<file path="src/rtl/pal_lut_pkg.sv">
// Shared types and constants for the palette-to-RGB converter.
// Holds the field slices, FSM state encoding and LUT limits.
package pal_lut_pkg;

    typedef enum logic [1:0] {
        ST_IDLE = 2'd0,
        ST_R    = 2'd1,
        ST_G    = 2'd2,
        ST_B    = 2'd3
    } state_t;

    localparam logic [4:0] LUT_MAX_IN = 5'd24;
    localparam logic [7:0] MAX_LEVEL  = 8'd255;

    function automatic logic [4:0] field_r(input logic [14:0] c);
        return c[14:10];
    endfunction

    function automatic logic [4:0] field_g(input logic [14:0] c);
        return c[9:5];
    endfunction

    function automatic logic [4:0] field_b(input logic [14:0] c);
        return c[4:0];
    endfunction

endpackage

</file>
<file path="src/rtl/pal_lut_seq_lut.sv">
// 5-bit to 8-bit level converter: linear shift or truncating scale to 0..255 over 0..24.
// Purely combinational; the caller muxes the field into it.
module pal_lut_seq_lut
    import pal_lut_pkg::*;
(
    input  logic       mode,
    input  logic [4:0] lvl_in,
    output logic [7:0] lvl_out
);

    // Levels above LUT_MAX_IN are out of the scaled range and pin to full scale.
    function automatic logic [7:0] scale_level(input logic [4:0] f);
        logic [12:0] prod;
        if (f > LUT_MAX_IN) begin
            return MAX_LEVEL;
        end
        prod = 13'(f) * 13'd255;
        return 8'(prod / 13'd24);
    endfunction

    always_comb begin
        if (mode) begin
            lvl_out = {lvl_in, 3'b000};
        end else begin
            lvl_out = scale_level(lvl_in);
        end
    end

endmodule

</file>
<file path="src/rtl/pal_lut_seq.sv">
// Palette word to 24-bit RGB converter: one shared LUT walked over R, G, B by a small FSM,
// results buffered in a circular output FIFO with valid/ready on both sides.
module pal_lut_seq
    import pal_lut_pkg::*;
#(
    parameter int OUT_DEPTH = 2
) (
    input  logic        clk,
    input  logic        rst_n,
    input  logic        clr,
    input  logic        in_valid,
    output logic        in_ready,
    input  logic [14:0] in_color,
    input  logic        in_mode,
    output logic        out_valid,
    input  logic        out_ready,
    output logic [23:0] out_rgb,
    output logic        busy
);

    localparam int PW = (OUT_DEPTH > 1) ? $clog2(OUT_DEPTH) : 1;
    localparam int CW = $clog2(OUT_DEPTH) + 1;

    state_t            state_q;
    state_t            state_d;
    logic              ready_en;
    logic [PW-1:0]     wr_ptr;
    logic [PW-1:0]     rd_ptr;
    logic [CW-1:0]     count;
    logic [CW-1:0]     fifo_free;
    logic              push;
    logic              pop;
    logic              rdy_idle;
    logic              rdy_b;
    logic              in_ready_c;
    logic              accept;
    logic [14:0]       word_p0;
    logic              mode_p0;
    logic [7:0]        r_q;
    logic [7:0]        g_q;
    logic [4:0]        lut_in;
    logic [7:0]        lut_out;
    logic [23:0]       mem [OUT_DEPTH];

    pal_lut_seq_lut u_lut (
        .mode    (mode_p0),
        .lvl_in  (lut_in),
        .lvl_out (lut_out)
    );

    assign fifo_free = CW'(OUT_DEPTH) - count;
    // Accepting from B needs room for the word being pushed now plus the new one.
    assign rdy_idle  = ready_en && !clr && (fifo_free >= CW'(1));
    assign rdy_b     = !clr && (fifo_free >= CW'(2));

    always_comb begin
        state_d    = state_q;
        in_ready_c = 1'b0;
        push       = 1'b0;
        lut_in     = 5'd0;
        case (state_q)
            ST_IDLE: begin
                in_ready_c = rdy_idle;
                if (in_valid && rdy_idle) begin
                    state_d = ST_R;
                end
            end
            ST_R: begin
                lut_in  = field_r(word_p0);
                state_d = ST_G;
            end
            ST_G: begin
                lut_in  = field_g(word_p0);
                state_d = ST_B;
            end
            ST_B: begin
                lut_in     = field_b(word_p0);
                push       = 1'b1;
                in_ready_c = rdy_b;
                state_d    = (in_valid && rdy_b) ? ST_R : ST_IDLE;
            end
            default: state_d = ST_IDLE;
        endcase
        if (clr) begin
            state_d = ST_IDLE;
            push    = 1'b0;
        end
    end

    assign in_ready  = in_ready_c;
    assign accept    = in_valid && in_ready_c;
    assign out_valid = (count != '0);
    assign pop       = out_valid && out_ready;
    assign out_rgb   = out_valid ? mem[rd_ptr] : 24'd0;
    assign busy      = (state_q != ST_IDLE);

    always_ff @(posedge clk or negedge rst_n) begin
        if (!rst_n) begin
            state_q  <= ST_IDLE;
            ready_en <= 1'b0;
            wr_ptr   <= '0;
            rd_ptr   <= '0;
            count    <= '0;
        end else begin
            state_q  <= state_d;
            ready_en <= 1'b1;
            if (clr) begin
                wr_ptr <= '0;
                rd_ptr <= '0;
                count  <= '0;
            end else begin
                if (push) wr_ptr <= wr_ptr + PW'(1);
                if (pop)  rd_ptr <= rd_ptr + PW'(1);
                count <= count + CW'(push) - CW'(pop);
            end
        end
    end

    // Stage p0: latched word; stage p1: captured R/G levels.
    always_ff @(posedge clk or negedge rst_n) begin
        if (!rst_n) begin
            word_p0 <= '0;
            mode_p0 <= 1'b0;
            r_q     <= '0;
            g_q     <= '0;
        end else begin
            if (accept) begin
                word_p0 <= in_color;
                mode_p0 <= in_mode;
            end
            if (state_q == ST_R) r_q <= lut_out;
            if (state_q == ST_G) g_q <= lut_out;
        end
    end

    // Stage p2: FIFO storage; emptiness is tracked by count, so contents need no reset.
    always_ff @(posedge clk) begin
        if (push) begin
            mem[wr_ptr] <= {r_q, g_q, lut_out};
        end
    end

endmodule

</file>
<file path="config.mk">
export PLATFORM = asap7
export DESIGN_NAME = pal_lut_seq
export DESIGN_NICKNAME = d
export VERILOG_FILES = /design/src/rtl/pal_lut_pkg.sv /design/src/rtl/pal_lut_seq_lut.sv /design/src/rtl/pal_lut_seq.sv
export SDC_FILE = /design/constraint.sdc
export NUM_CORES = 1
export LEC_CHECK = 0
export BUFFER_PORTS_ARGS = -buffer_cell BUFx3_ASAP7_75t_R
export CAP_MARGIN = 0
export CORE_MARGIN = 1.5
export CORE_UTILIZATION = 40
export CORNER = WC
export DETAILED_ROUTE_END_ITERATION = 6
export PLACE_DENSITY_LB_ADDON = 0.08
export SLEW_MARGIN = 20
export SYNTH_ARGS = -nofsm -noshare
export SYNTH_HDL_FRONTEND = slang
export SYNTH_SLANG_ARGS = --single-unit
</file>
<file path="constraint.sdc">
# times in ps, capacitances in fF
create_clock -name clk -period 530 [get_ports clk]
set_clock_uncertainty 15 [all_clocks]
set_input_delay 106 -clock clk [delete_from_list [all_inputs] [get_ports clk]]
set_output_delay 106 -clock clk [all_outputs]
set_load 1 [all_outputs]
</file>
==> implementation parameters, run 1 <==
Parameter                              Value

Finish
  Final cell utilization of the core ... 47.9%
  Nets@finish ... 650
  Diodes inserted ... 0
  Growth of design area from synthesis to finish ... 16.1%
  Share of post-route cells with drive strength above 1 ... 43.3%
  Total of fill cells in the finished design ... 915

Clock tree
  Clock buffer count from CTS ... 9
  Worst-case clock buffer depth ... 2
  Number of levels the H-tree was split into ... 3
  Quantity of hold-fixing buffers added after cts ... 0
  Clock tree from TritonCTS ... built
  Clock latency reported for the late side of the worst-skew pair ... 97 ps
  CTS clk-pin slew, worst paths ... 44 ps
  Clock Sink Count ... 87
  Root cell of the clock tree ... BUFx4_ASAP7_75t_R

Worst hold path
  Min-Delay Path Class ... in2reg

Floorplan
  Starting density of the core ... 41.3%
  Core Area ... 172 um^2
  Area of the die ... 267 um^2
  Vertical die dimension ... 16.3 um
  Num rows ... 48
  I/O pins ... 48
  Chip width ... 16.3 um

Timing
  Highest clock rate ... 1880 MHz
  Hold slack final ... 8.47 ps
  Number of endpoints failing setup at the final stage ... 5
  Worst Tran Pin Value ... 193 ps
  Total count of hold-check failures in the final report ... 0
  Max-slew violation total from the final report ... 0
  Final Worst Setup Slack ... -3.07 ps
  RSZ-0062 raised after global routing ... yes
  Post-route fraction of the period consumed by the critical path ... 101%
  Final min period ... 533 ps
  Relative slew margins ... 39.6%

Route
  DRC violation count after routing ... 0
  DRT Wirelength ... 1400 um
  Vias after detailed routing ... 4861
  Antenna violation net count after detailed routing ... 0
  Number of DRC violations after detailed-routing iteration 0 ... 66
  DR pass1 iterations ... 4
  Per-cell routed wire length ... 1.92 um
  Via-to-Cell Ratio ... 6.67

Synthesis
  Commonest cells in the netlist ... NAND2x1_ASAP7_75t_R, OA21x2_ASAP7_75t_R, BUFx2_ASAP7_75t_R
  Main area contributors after synthesis ... DFFASRHQNx1_ASAP7_75t_R, DFFHQNx1_ASAP7_75t_R, NAND2x1_ASAP7_75t_R, OA21x2_ASAP7_75t_R, OA211x2_ASAP7_75t_R
  Post-synthesis cell type count ... 37
  Mapped Avg Cell Area ... 0.134 um^2
  Area of the mapped netlist ... 71.1 um^2
  Commonest register cell after synthesis ... DFFHQNx1_ASAP7_75t_R
  Fraction of post-synthesis cell area in the top cell type by area ... 20.8%
  Synthesized instance count ... 530
  Sequential fraction of the synthesis area ... 40.5%
  Post-synth top area cell ... DFFASRHQNx1_ASAP7_75t_R
  Synthesis warning total ... 1
  Post-synth ARST share ... 44.8%
  Synthesized flop and latch total ... 87
  Most frequent cell after synthesis ... NAND2x1_ASAP7_75t_R

Global routing
  Via count of the first global-routing pass ... 4600
  Total Routing Usage GR ... 6.63%
  Wire length of the first global-routing pass ... 2280 um
  Maximum number of pins on one net before global-route repair ... 40
  GR Overflow Total ... 0

Placed design
  Placer Congestion ... 0.575
  Number of buffers added on ports ... 47
  Detailed-placement wirelength estimate ... 1040 um

Job
  Max-cap viol count ... 0

Critical path
  Library cell contributing the largest single delay on the critical path ... DFFASRHQNx1_ASAP7_75t_R
  Type of the worst setup path ... reg2reg
  Arrival time worst endpoint ... 609 ps
  Cell repeated most along the worst path ... AND2x2_ASAP7_75t_R
  Endpoint class of the critical path ... flop
  CP Max Fanout ... 6
  Slowest stage delay, CP ... 105 ps
  Required time of the critical path ... 606 ps
  Crit start category ... flop
  Cell Chain, Critical Path ... BUFx3, BUFx6f, AND2x2, AO211x2, AND2x2, AO32x1, OA211x2, OR4x1, AO22x2

Power
  Peak ir drop on the vdd network ... 1.49 mV
  Lkg Pwr ... 1030 nW
  Pwr dens ... 5490 mW/mm^2

Run status
  Run status ... complete, but fails checks
  Violated checks ... setup timing
## power by group
part | switching [W] | total, W | internal (W)
combinational | 0.0000650 | 0.000145 | 0.0000794
clock | 0.0000552 | 0.0000868 | 0.0000316
sequential | 0.0000264 | 0.000221 | 0.000195
total | 0.000147 | 0.000453 | 0.000306
## flip-flops by register name, indices dropped and copies added, names as in the netlist
name      flops
word_p0      15
rd_ptr        1
mem          48
count         2
g_q           8
r_q           8
ready_en      1
wr_ptr        1
state_q       2
mode_p0       1
## kinds of logic (layout without fill, tap and decap cells)
family,count (synthesis),in the layout,share of synthesized area (%)
other,1,40,0.0615
and+or+nand+nor,166,166,20.8
adders and majority gates,2,2,0.369
xor gates and xnor gates,6,6,1.35
buffers and inverters,100,164,9.01
AOI/OAI and AO/OA,168,168,27.9
DFF,87,87,40.5
## critical path, delay by kind of cell (launching register included)
family / cells / cell delay, ps
AOI/OAI and AO/OA: 4 / 198
DFF: 1 / 105
buffers and inverters: 2 / 75
and+or+nand+nor: 3 / 136
## metal layers
layer  track usage [%]  routed length (um)  up-vias
M1                   -                   -     1943
M7                   0                   0        -
M6                   0                   0        0
M5                1.76                  24        0
M4                1.82                  85       26
M2                15.6                 618     2722
M3                13.0                 668      170
## worst paths after layout
kind,slack (ps),to,cells past startpoint,startpoint
hold / removal,8,rd_ptr,2,clr
max in group asynchronous,429,state_q[1],1,rst_n
setup / recovery,-3,r_q[6],9,state_q[0]
setup reg to reg,-3,r_q[6],9,state_q[0]
hold reg to reg,64,mem[0][23],1,mem[0][23]
min in group asynchronous,16,word_p0[3],1,rst_n
## what timing repair did
action	4_1_cts	5_1_grt
resized for setup	14	9
endpoints found under the setup margin	43	54
setup buffers	8	0
pin swaps	9	9
## final cells by class
cell class	instances	area (um^2)	share of cell area (%)
clock buffer	10	1.04	1.25
clock inverter	5	0.714	0.866
tap	96	2.80	3.39
timing repair buffer	105	9.33	11.3
inverter	44	2.00	2.42
multi-input combinational	342	36.1	43.8
tie	40	1.75	2.12
sequential	87	28.8	34.9
## layout by cell type, fill, tap and decap left out, types with 16 or more instances in the layout
master                   netlist  routed
OA21x2_ASAP7_75t_R            58      58
NAND2x1_ASAP7_75t_R           81      81
AO21x1_ASAP7_75t_R            17      17
TIEHIx1_ASAP7_75t_R            1      40
OA211x2_ASAP7_75t_R           32      32
BUFx3_ASAP7_75t_R              2      59
AND3x1_ASAP7_75t_R            18      16
AND2x2_ASAP7_75t_R            28      26
DFFHQNx1_ASAP7_75t_R          48      48
AOI21x1_ASAP7_75t_R           19      19
DFFASRHQNx1_ASAP7_75t_R       39      39
INVx1_ASAP7_75t_R             41      41
BUFx2_ASAP7_75t_R             51      34
## through the flow
stage / TNS, ps / setup WS [ps] / instances / instance area, um^2 / power [W]
after global routing: -296 / -18.7 / 729 / 82.5 / 0.000471
after detailed placement: -88.4 / -11.7 / 706 / 79.6 / 0.000369
after floorplan: 0 / 7.07 / 569 / 72.8 / 0.000340
after CTS: -7.21 / -3.72 / 729 / 82.4 / 0.000456
after global placement: -46.0 / -8.14 / 706 / 79.6 / 0.000368
final: -9.90 / -3.07 / 729 / 82.5 / 0.000453
Note: power is estimated with default switching activity, not from simulation.
==> run 2: changes to the inputs <==
--- a/config.mk
+++ b/config.mk
@@ -7,7 +7,6 @@
 export LEC_CHECK = 0
 export BUFFER_PORTS_ARGS = -buffer_cell BUFx3_ASAP7_75t_R
 export CAP_MARGIN = 0
-export CORE_MARGIN = 1.5
 export CORE_UTILIZATION = 40
 export CORNER = WC
 export DETAILED_ROUTE_END_ITERATION = 6
==> run 2 against run 1 <==
Net effect:
- the flow still finishes with violations (setup timing)
- critical path type unchanged
- die area is 12% lower
- critical endpoint is now g_q[6]
- design area is 1.1% higher
- register-to-register slack worse by 8 ps
- critical path depth is 1 higher
- sequential cell count stayed put
==> implementation parameters, run 2 (synthesis gave the netlist of run 1 again) <==
Parameter                              Value

Timing
  Number of endpoints failing setup at the final stage ... 8 (+3)
  Setup TNS after final layout ... -49.8 ps (-39.9 ps)
  Worst Tran Pin Value ... 191 ps (-2.87 ps)
  Highest clock rate ... 1850 MHz (-1.5%)
  Relative slew margins ... 40.4% (+0.90 points)
  Max-slew violation total from the final report ... 0 (unchanged)
  Total count of hold-check failures in the final report ... 0 (unchanged)
  RSZ-0062 raised after global routing ... yes
  Final min period ... 541 ps (+8.34 ps)
  Final Worst Setup Slack ... -11.4 ps (-8.34 ps)
  Hold slack final ... 11.1 ps (+2.67 ps)
  Post-route fraction of the period consumed by the critical path ... 102% (+1.6 points)

Route
  Vias after detailed routing ... 4842 (-0.39%)
  Via-to-Cell Ratio ... 6.61 (-0.80%)
  Per-cell routed wire length ... 1.96 um (+2.1%)
  Antenna violation net count after detailed routing ... 0 (unchanged)
  DR pass1 iterations ... 4 (unchanged)
  Detailed-routed wire length on M3 ... 703 um (+5.2%)
  DRT Wirelength ... 1430 um (+2.5%)
  Number of DRC violations after detailed-routing iteration 0 ... 74 (+12%)
  Wire length on M4 ... 89 um (+4.7%)
  Routed M2 length ... 598 um (-3.2%)
  DRC violation count after routing ... 0 (unchanged)

Critical path
  Cell class contributing the biggest share of worst-path delay ... compound AO/OA/AOI/OAI gates
  Slowest stage delay, CP ... 105 ps (about the same)
  Arrival time worst endpoint ... 616 ps (+7 ps)
  Launch point of the worst path ... state_q[0]
  Crit start category ... flop
  Reg2Reg Launch Point ... state_q[0]
  Cell Chain, Critical Path ... BUFx6f, BUFx12f, AND2x4, AO211x2, BUFx6f, AND2x4, AO32x1, OA211x2, OR4x1, AO22x2
  Library cell contributing the largest single delay on the critical path ... DFFASRHQNx1_ASAP7_75t_R
  Required time of the critical path ... 604 ps (about the same)
  CP Max Fanout ... 6 (unchanged)
  Worst reg2reg setup slack ... -11 ps (-8 ps)
  Worst path buffer plus inverter count ... 3 (+1)
  Endpoint class of the critical path ... flop
  Type of the worst setup path ... reg2reg

Finish
  Share of post-route cells with drive strength above 1 ... 44.6% (+1.4 points)
  Biggest register ... mem
  Final cell utilization of the core ... 47.5% (-0.46 points)
  Flip-flop count of the largest register after layout ... 48 (unchanged)
  Commonest non-fill, non-tap cells in the layout ... NAND2x1_ASAP7_75t_R, OA21x2_ASAP7_75t_R, BUFx3_ASAP7_75t_R
  Nets@finish ... 650 (unchanged)
  Growth of design area from synthesis to finish ... 17.4%
  Commonest non-fill, non-tap cell in the layout ... NAND2x1_ASAP7_75t_R
  Layout Cells excl Fill ... 732 (+0.41%)
  Diodes inserted ... 0 (unchanged)
  Largest registers ... mem x48, word_p0 x15

Placed design
  Cell total after placement ... 702 (-0.57%)
  Worst setup slack before clock tree synthesis ... 7.10 ps (+18.8 ps)
  Number of buffers added on ports ... 47 (unchanged)
  Detailed-placement wirelength estimate ... 1020 um (-1.6%)
  Placer Congestion ... 0.574 (-0.16%)

Worst hold path
  Hold_sp ... clr
  Min-Delay Path Class ... in2reg

Clock tree
  Clock tree from TritonCTS ... built
  Root cell of the clock tree ... BUFx4_ASAP7_75t_R
  Worst-case clock buffer depth ... 2 (unchanged)
  Clock Sink Count ... 87 (unchanged)
  Number of levels the H-tree was split into ... 3 (unchanged)
  Clock latency reported for the late side of the worst-skew pair ... 95 ps (-2 ps)
  CTS clk-pin slew, worst paths ... 40 ps (-4 ps)
  Quantity of hold-fixing buffers added after cts ... 0 (unchanged)
  Clock buffer count from CTS ... 9 (unchanged)

Floorplan
  Chip width ... 15.3 um (-6.1%)
  Area of the die ... 235 um^2 (-12%)
  Vertical die dimension ... 15.3 um (-6.1%)
  Starting density of the core ... 40.4% (-0.84 points)
  I/O pins ... 48 (unchanged)
  Num rows ... 49 (+2.1%)
  Core Area ... 176 um^2 (+2.1%)

Run status
  Run status ... complete, but fails checks
  Violated checks ... setup timing

Global routing
  Wire length of the first global-routing pass ... 2240 um (-1.6%)
  Maximum number of pins on one net before global-route repair ... 40 (unchanged)
  GR Overflow Total ... 0 (unchanged)
  Total Routing Usage GR ... 7.62% (+0.99 points)
  Via count of the first global-routing pass ... 4454 (-3.2%)

Job
  Max-cap viol count ... 0 (unchanged)

Power
  Lkg Pwr ... 1050 nW (+2.7%)
  Pwr dens ... 5510 mW/mm^2 (+0.37%)
  Peak ir drop on the vdd network ... 1.50 mV (+0.40%)
## run 2: final timing paths
| check | end | depth (start not counted) |
|---|---|---|
| min in group asynchronous | word_p0[3] | 1 |
| worst max-delay path | g_q[6] | 10 |
| worst min-delay path | rd_ptr | 2 |
| worst max register to register | g_q[6] | 10 |
| worst min register to register | mem[0][23] | 1 |
| max in group asynchronous | g_q[0] | 1 |
## run 2: routing by layer
layer	up-vias	global-route usage, %	part of all wire [%]
M3	177	15.0	49
M7	-	0	0
M2	2687	17.6	42
M4	34	2.02	6.2
M6	0	0	0
M5	0	2.65	2.9
M1	1944	-	-
## run 2: repair_timing
item | in CTS | in global routing
setup buffers | 9 | 4
pin swaps | 10 | 16
setup endpoints to repair | 26 | 55
gates cloned | 0 | 2
gates resized for setup | 26 | 19
## run 2: final cells by class
class	instances	area, um^2
Fill cell	961	92.3
Multi-Input combinational cell	342	36.6
Sequential cell	87	28.8
Timing Repair Buffer	105	9.81
Tap cell	98	2.86
Inverter	44	2.03
Tie cell	40	1.75
Clock buffer	14	1.41
Clock inverter	2	0.175
## run 2: metrics by stage
step | total power, W | area (um^2)
3_5_place_dp | 0.000366 | 79.1
4_1_cts | 0.000457 | 82.3
2_1_floorplan | 0.000340 | 72.8
3_3_place_gp | 0.000365 | 79.1
5_1_grt | 0.000478 | 83.4
6_report | 0.000460 | 83.4
## run 2: power by group
group / switching, W / leakage [nW] / internal [W] / total [W]
clock: 0.0000519 / 25.7 / 0.0000374 / 0.0000893
combinational: 0.0000664 / 795 / 0.0000821 / 0.000149
sequential: 0.0000263 / 233 / 0.000195 / 0.000221
==> run 3: changes to the inputs <==
--- a/config.mk
+++ b/config.mk
@@ -9,6 +9,7 @@
 export CAP_MARGIN = 0
 export CORE_UTILIZATION = 40
 export CORNER = WC
+export CTS_BUF_LIST = BUFx8_ASAP7_75t_R
 export DETAILED_ROUTE_END_ITERATION = 6
 export PLACE_DENSITY_LB_ADDON = 0.08
 export SLEW_MARGIN = 20
==> run 3 against run 2 <==
Net effect:
- the flow still finishes with violations (setup timing)
- fmax is 0.37% lower
- global-route usage decreased by 0.090 points
- first-iteration DRC count grew 9.5%
- worst setup slack got worse by 2.0 ps
- critical path depth is the same
- register-to-register slack got worse by 2 ps
- critical endpoint unchanged
- combinational power decreased by 3%
- non-clock buffer count fell by 8
- largest cell class unchanged
- sequential share of layout area increased by 0.43 points
==> implementation parameters, run 3 (synthesis gave the netlist of run 1 again) <==
Parameter                              Value

Clock tree
  Root cell of the clock tree ... BUFx8_ASAP7_75t_R
  Worst-case clock buffer depth ... 2 (unchanged)
  Clock tree from TritonCTS ... built
  Clock Sink Count ... 87 (unchanged)
  Clock buffer count from CTS ... 9 (unchanged)
  Number of levels the H-tree was split into ... 3 (unchanged)
  CTS clk-pin slew, worst paths ... 25 ps (-15 ps)
  Clock latency reported for the late side of the worst-skew pair ... 77 ps (-18 ps)

Job
  Max-cap viol count ... 0 (unchanged)

Run status
  Violated checks ... setup timing
  Run status ... complete, but fails checks

Route
  Wire length on M4 ... 97 um (+9.0%)
  Via-to-Cell Ratio ... 6.67 (+0.85%)
  DRT Wirelength ... 1400 um (-2.4%)
  DR pass1 iterations ... 4 (unchanged)
  Vias after detailed routing ... 4830 (-0.25%)
  DRC violation count after routing ... 0 (unchanged)
  Number of DRC violations after detailed-routing iteration 0 ... 81 (+9.5%)
  Detailed-routed wire length on M3 ... 683 um (-2.8%)
  Routed M2 length ... 581 um (-2.8%)
  Per-cell routed wire length ... 1.93 um (-1.3%)
  Uppermost metal layer occupied by signal nets ... M5
  Antenna violation net count after detailed routing ... 0 (unchanged)

Critical path
  Endpoint class of the critical path ... flop
  Worst reg2reg setup slack ... -13 ps (-2 ps)
  Crit start category ... flop
  Launch point of the worst path ... state_q[0]
  Required time of the critical path ... 584 ps (-20 ps)
  Type of the worst setup path ... reg2reg
  Worst setup path end ... g_q[6]
  Path depth of the worst reg2reg path ... 10 (unchanged)
  CP Max Fanout ... 11 (+5)
  Endpoint of the worst register-to-register path ... g_q[6]
  Reg2Reg Launch Point ... state_q[0]
  Arrival time worst endpoint ... 598 ps (-18 ps)

Finish
  Post-layout instance area ... 82.4 um^2 (-1.2%)
  Total of fill cells in the finished design ... 965 (+0.42%)
  Flip-flop count of the largest register after layout ... 48 (unchanged)
  Diodes inserted ... 0 (unchanged)
  Nets@finish ... 642 (-1.2%)
  Growth of design area from synthesis to finish ... 15.9%
  Commonest non-fill, non-tap cell in the layout ... NAND2x1_ASAP7_75t_R
  Largest registers ... mem x48, word_p0 x15
  Commonest non-fill, non-tap cells in the layout ... NAND2x1_ASAP7_75t_R, OA21x2_ASAP7_75t_R, BUFx3_ASAP7_75t_R
  Biggest register ... mem
  Share of post-route cells with drive strength above 1 ... 42.5% (-2.1 points)

Power
  Power, Total ... 0.000468 W (+1.8%)
  Lkg Pwr ... 1030 nW (-2.5%)
  Peak ir drop on the vdd network ... 1.42 mV (-5.1%)
  Pwr dens ... 5680 mW/mm^2 (+3.1%)

Worst hold path
  Min-Delay Path Class ... in2reg
  Worst hold stages ... 2 (unchanged)

Timing
  Number of endpoints failing setup at the final stage ... 9 (+1)
  Total count of hold-check failures in the final report ... 0 (unchanged)
  Worst Tran Pin Value ... 189 ps (-1.77 ps)
  Final Worst Setup Slack ... -13.4 ps (-2.00 ps)
  Highest clock rate ... 1840 MHz (-0.37%)
  Relative slew margins ... 41.0% (+0.55 points)
  RSZ-0062 raised after global routing ... yes
  Post-route fraction of the period consumed by the critical path ... 103% (+0.38 points)
  Max-slew violation total from the final report ... 0 (unchanged)
  Setup TNS after final layout ... -68.1 ps (-18.2 ps)
  Final min period ... 543 ps (+2.00 ps)

Placed design
  Placer Congestion ... 0.574 (unchanged)
  Cell area after placement ... 79.1 um^2 (unchanged)
  Detailed-placement wirelength estimate ... 1020 um (unchanged)
  Number of buffers added on ports ... 47 (unchanged)

Floorplan
  Core Area ... 176 um^2 (unchanged)
  Starting density of the core ... 40.4% (unchanged)
  I/O pins ... 48 (unchanged)
  Num rows ... 49 (unchanged)
  Vertical die dimension ... 15.3 um (unchanged)
  Chip width ... 15.3 um (unchanged)
  Area of the die ... 235 um^2 (unchanged)

Global routing
  Via count of the first global-routing pass ... 4383 (-1.6%)
  Total Routing Usage GR ... 7.53% (-0.090 points)
  GR Overflow Total ... 0 (unchanged)
  Wire length of the first global-routing pass ... 2220 um (-0.94%)
  Maximum number of pins on one net before global-route repair ... 40 (unchanged)
-- run 3: changes by cell type in the layout (fill, tap and decap cells not counted), moves of 3 or more --
cell	previous run	this run
BUFx2_ASAP7_75t_R	35	30
BUFx3_ASAP7_75t_R	58	55
NAND2x2_ASAP7_75t_R	6	2
BUFx8_ASAP7_75t_R	0	9
AND2x4_ASAP7_75t_R	6	3
AND2x2_ASAP7_75t_R	23	26
NAND2x1_ASAP7_75t_R	76	80
INVx1_ASAP7_75t_R	41	45
BUFx4_ASAP7_75t_R	9	0
-- run 3: per-layer routing --
metal / track usage [%] / vias to the layer above
M7: 0 / -
M6: 0 / 0
M5: 2.15 / 0
M4: 2.33 / 36
M3: 14.8 / 184
M2: 17.5 / 2682
M1: - / 1928
-- run 3: worst min path at each step --
stage	endpoint	slack, ps	start
2_1_floorplan	mem[0][21]	62	mem[0][21]
3_3_place_gp	mem[0][23]	65	mem[0][23]
3_5_place_dp	mem[0][23]	65	mem[0][23]
4_1_cts	rd_ptr	32	clr
5_1_grt	rd_ptr	32	clr
6_report	rd_ptr	34	clr
-- run 3: worst max-delay path: stages, from the launching register on --
cell                     delay, ps
DFFASRHQNx1_ASAP7_75t_R        100
BUFx6f_ASAP7_75t_R              38
BUFx12f_ASAP7_75t_R             28
AND2x2_ASAP7_75t_R              31
AO211x2_ASAP7_75t_R             39
BUFx3_ASAP7_75t_R               31
AND2x4_ASAP7_75t_R              30
AO32x1_ASAP7_75t_R              46
OA211x2_ASAP7_75t_R             56
OR4x1_ASAP7_75t_R               72
AO22x2_ASAP7_75t_R              47
-- run 3: cell type report --
cell class	instances	area [um^2]	share of cell area [%]
clock buffer	9	1.57	1.91
timing repair buffer	97	8.81	10.7
tap	98	2.86	3.47
clock inverter	7	0.408	0.495
tie	40	1.75	2.12
inverter	44	2.03	2.46
sequential	87	28.8	34.9
multi-input combinational	342	36.2	43.9
-- run 3: timing repair --
| action | in CTS | in global routing |
|---|---|---|
| setup endpoints to repair | 25 | 46 |
| resized for setup | 15 | 12 |
| hold endpoints to repair | 0 | 0 |
| pin swaps | 8 | 9 |
| setup buffers | 3 | 3 |
| hold buffers | 0 | 0 |
-- run 3: power by group --
part	switching (W)	internal, W	leakage (nW)
clock network	0.0000535	0.0000482	34.7
registers	0.0000262	0.000196	233
logic	0.0000648	0.0000788	760
total	0.000145	0.000323	1030
-- run 3: stage by stage --
| step | worst slack [ps] | cells | hold slack (ps) | util (%) |
|---|---|---|---|---|
| finish | -13.4 | 724 | 33.6 | 46.9 |
| global placement | 9.90 | 702 | 64.7 | 45.0 |
| CTS | -17.4 | 721 | 31.8 | 46.5 |
| detailed placement | 7.10 | 702 | 65.0 | 45.0 |
| floorplan | 7.07 | 569 | 62.0 | - |
| global route | -21.7 | 724 | 31.6 | 46.9 |
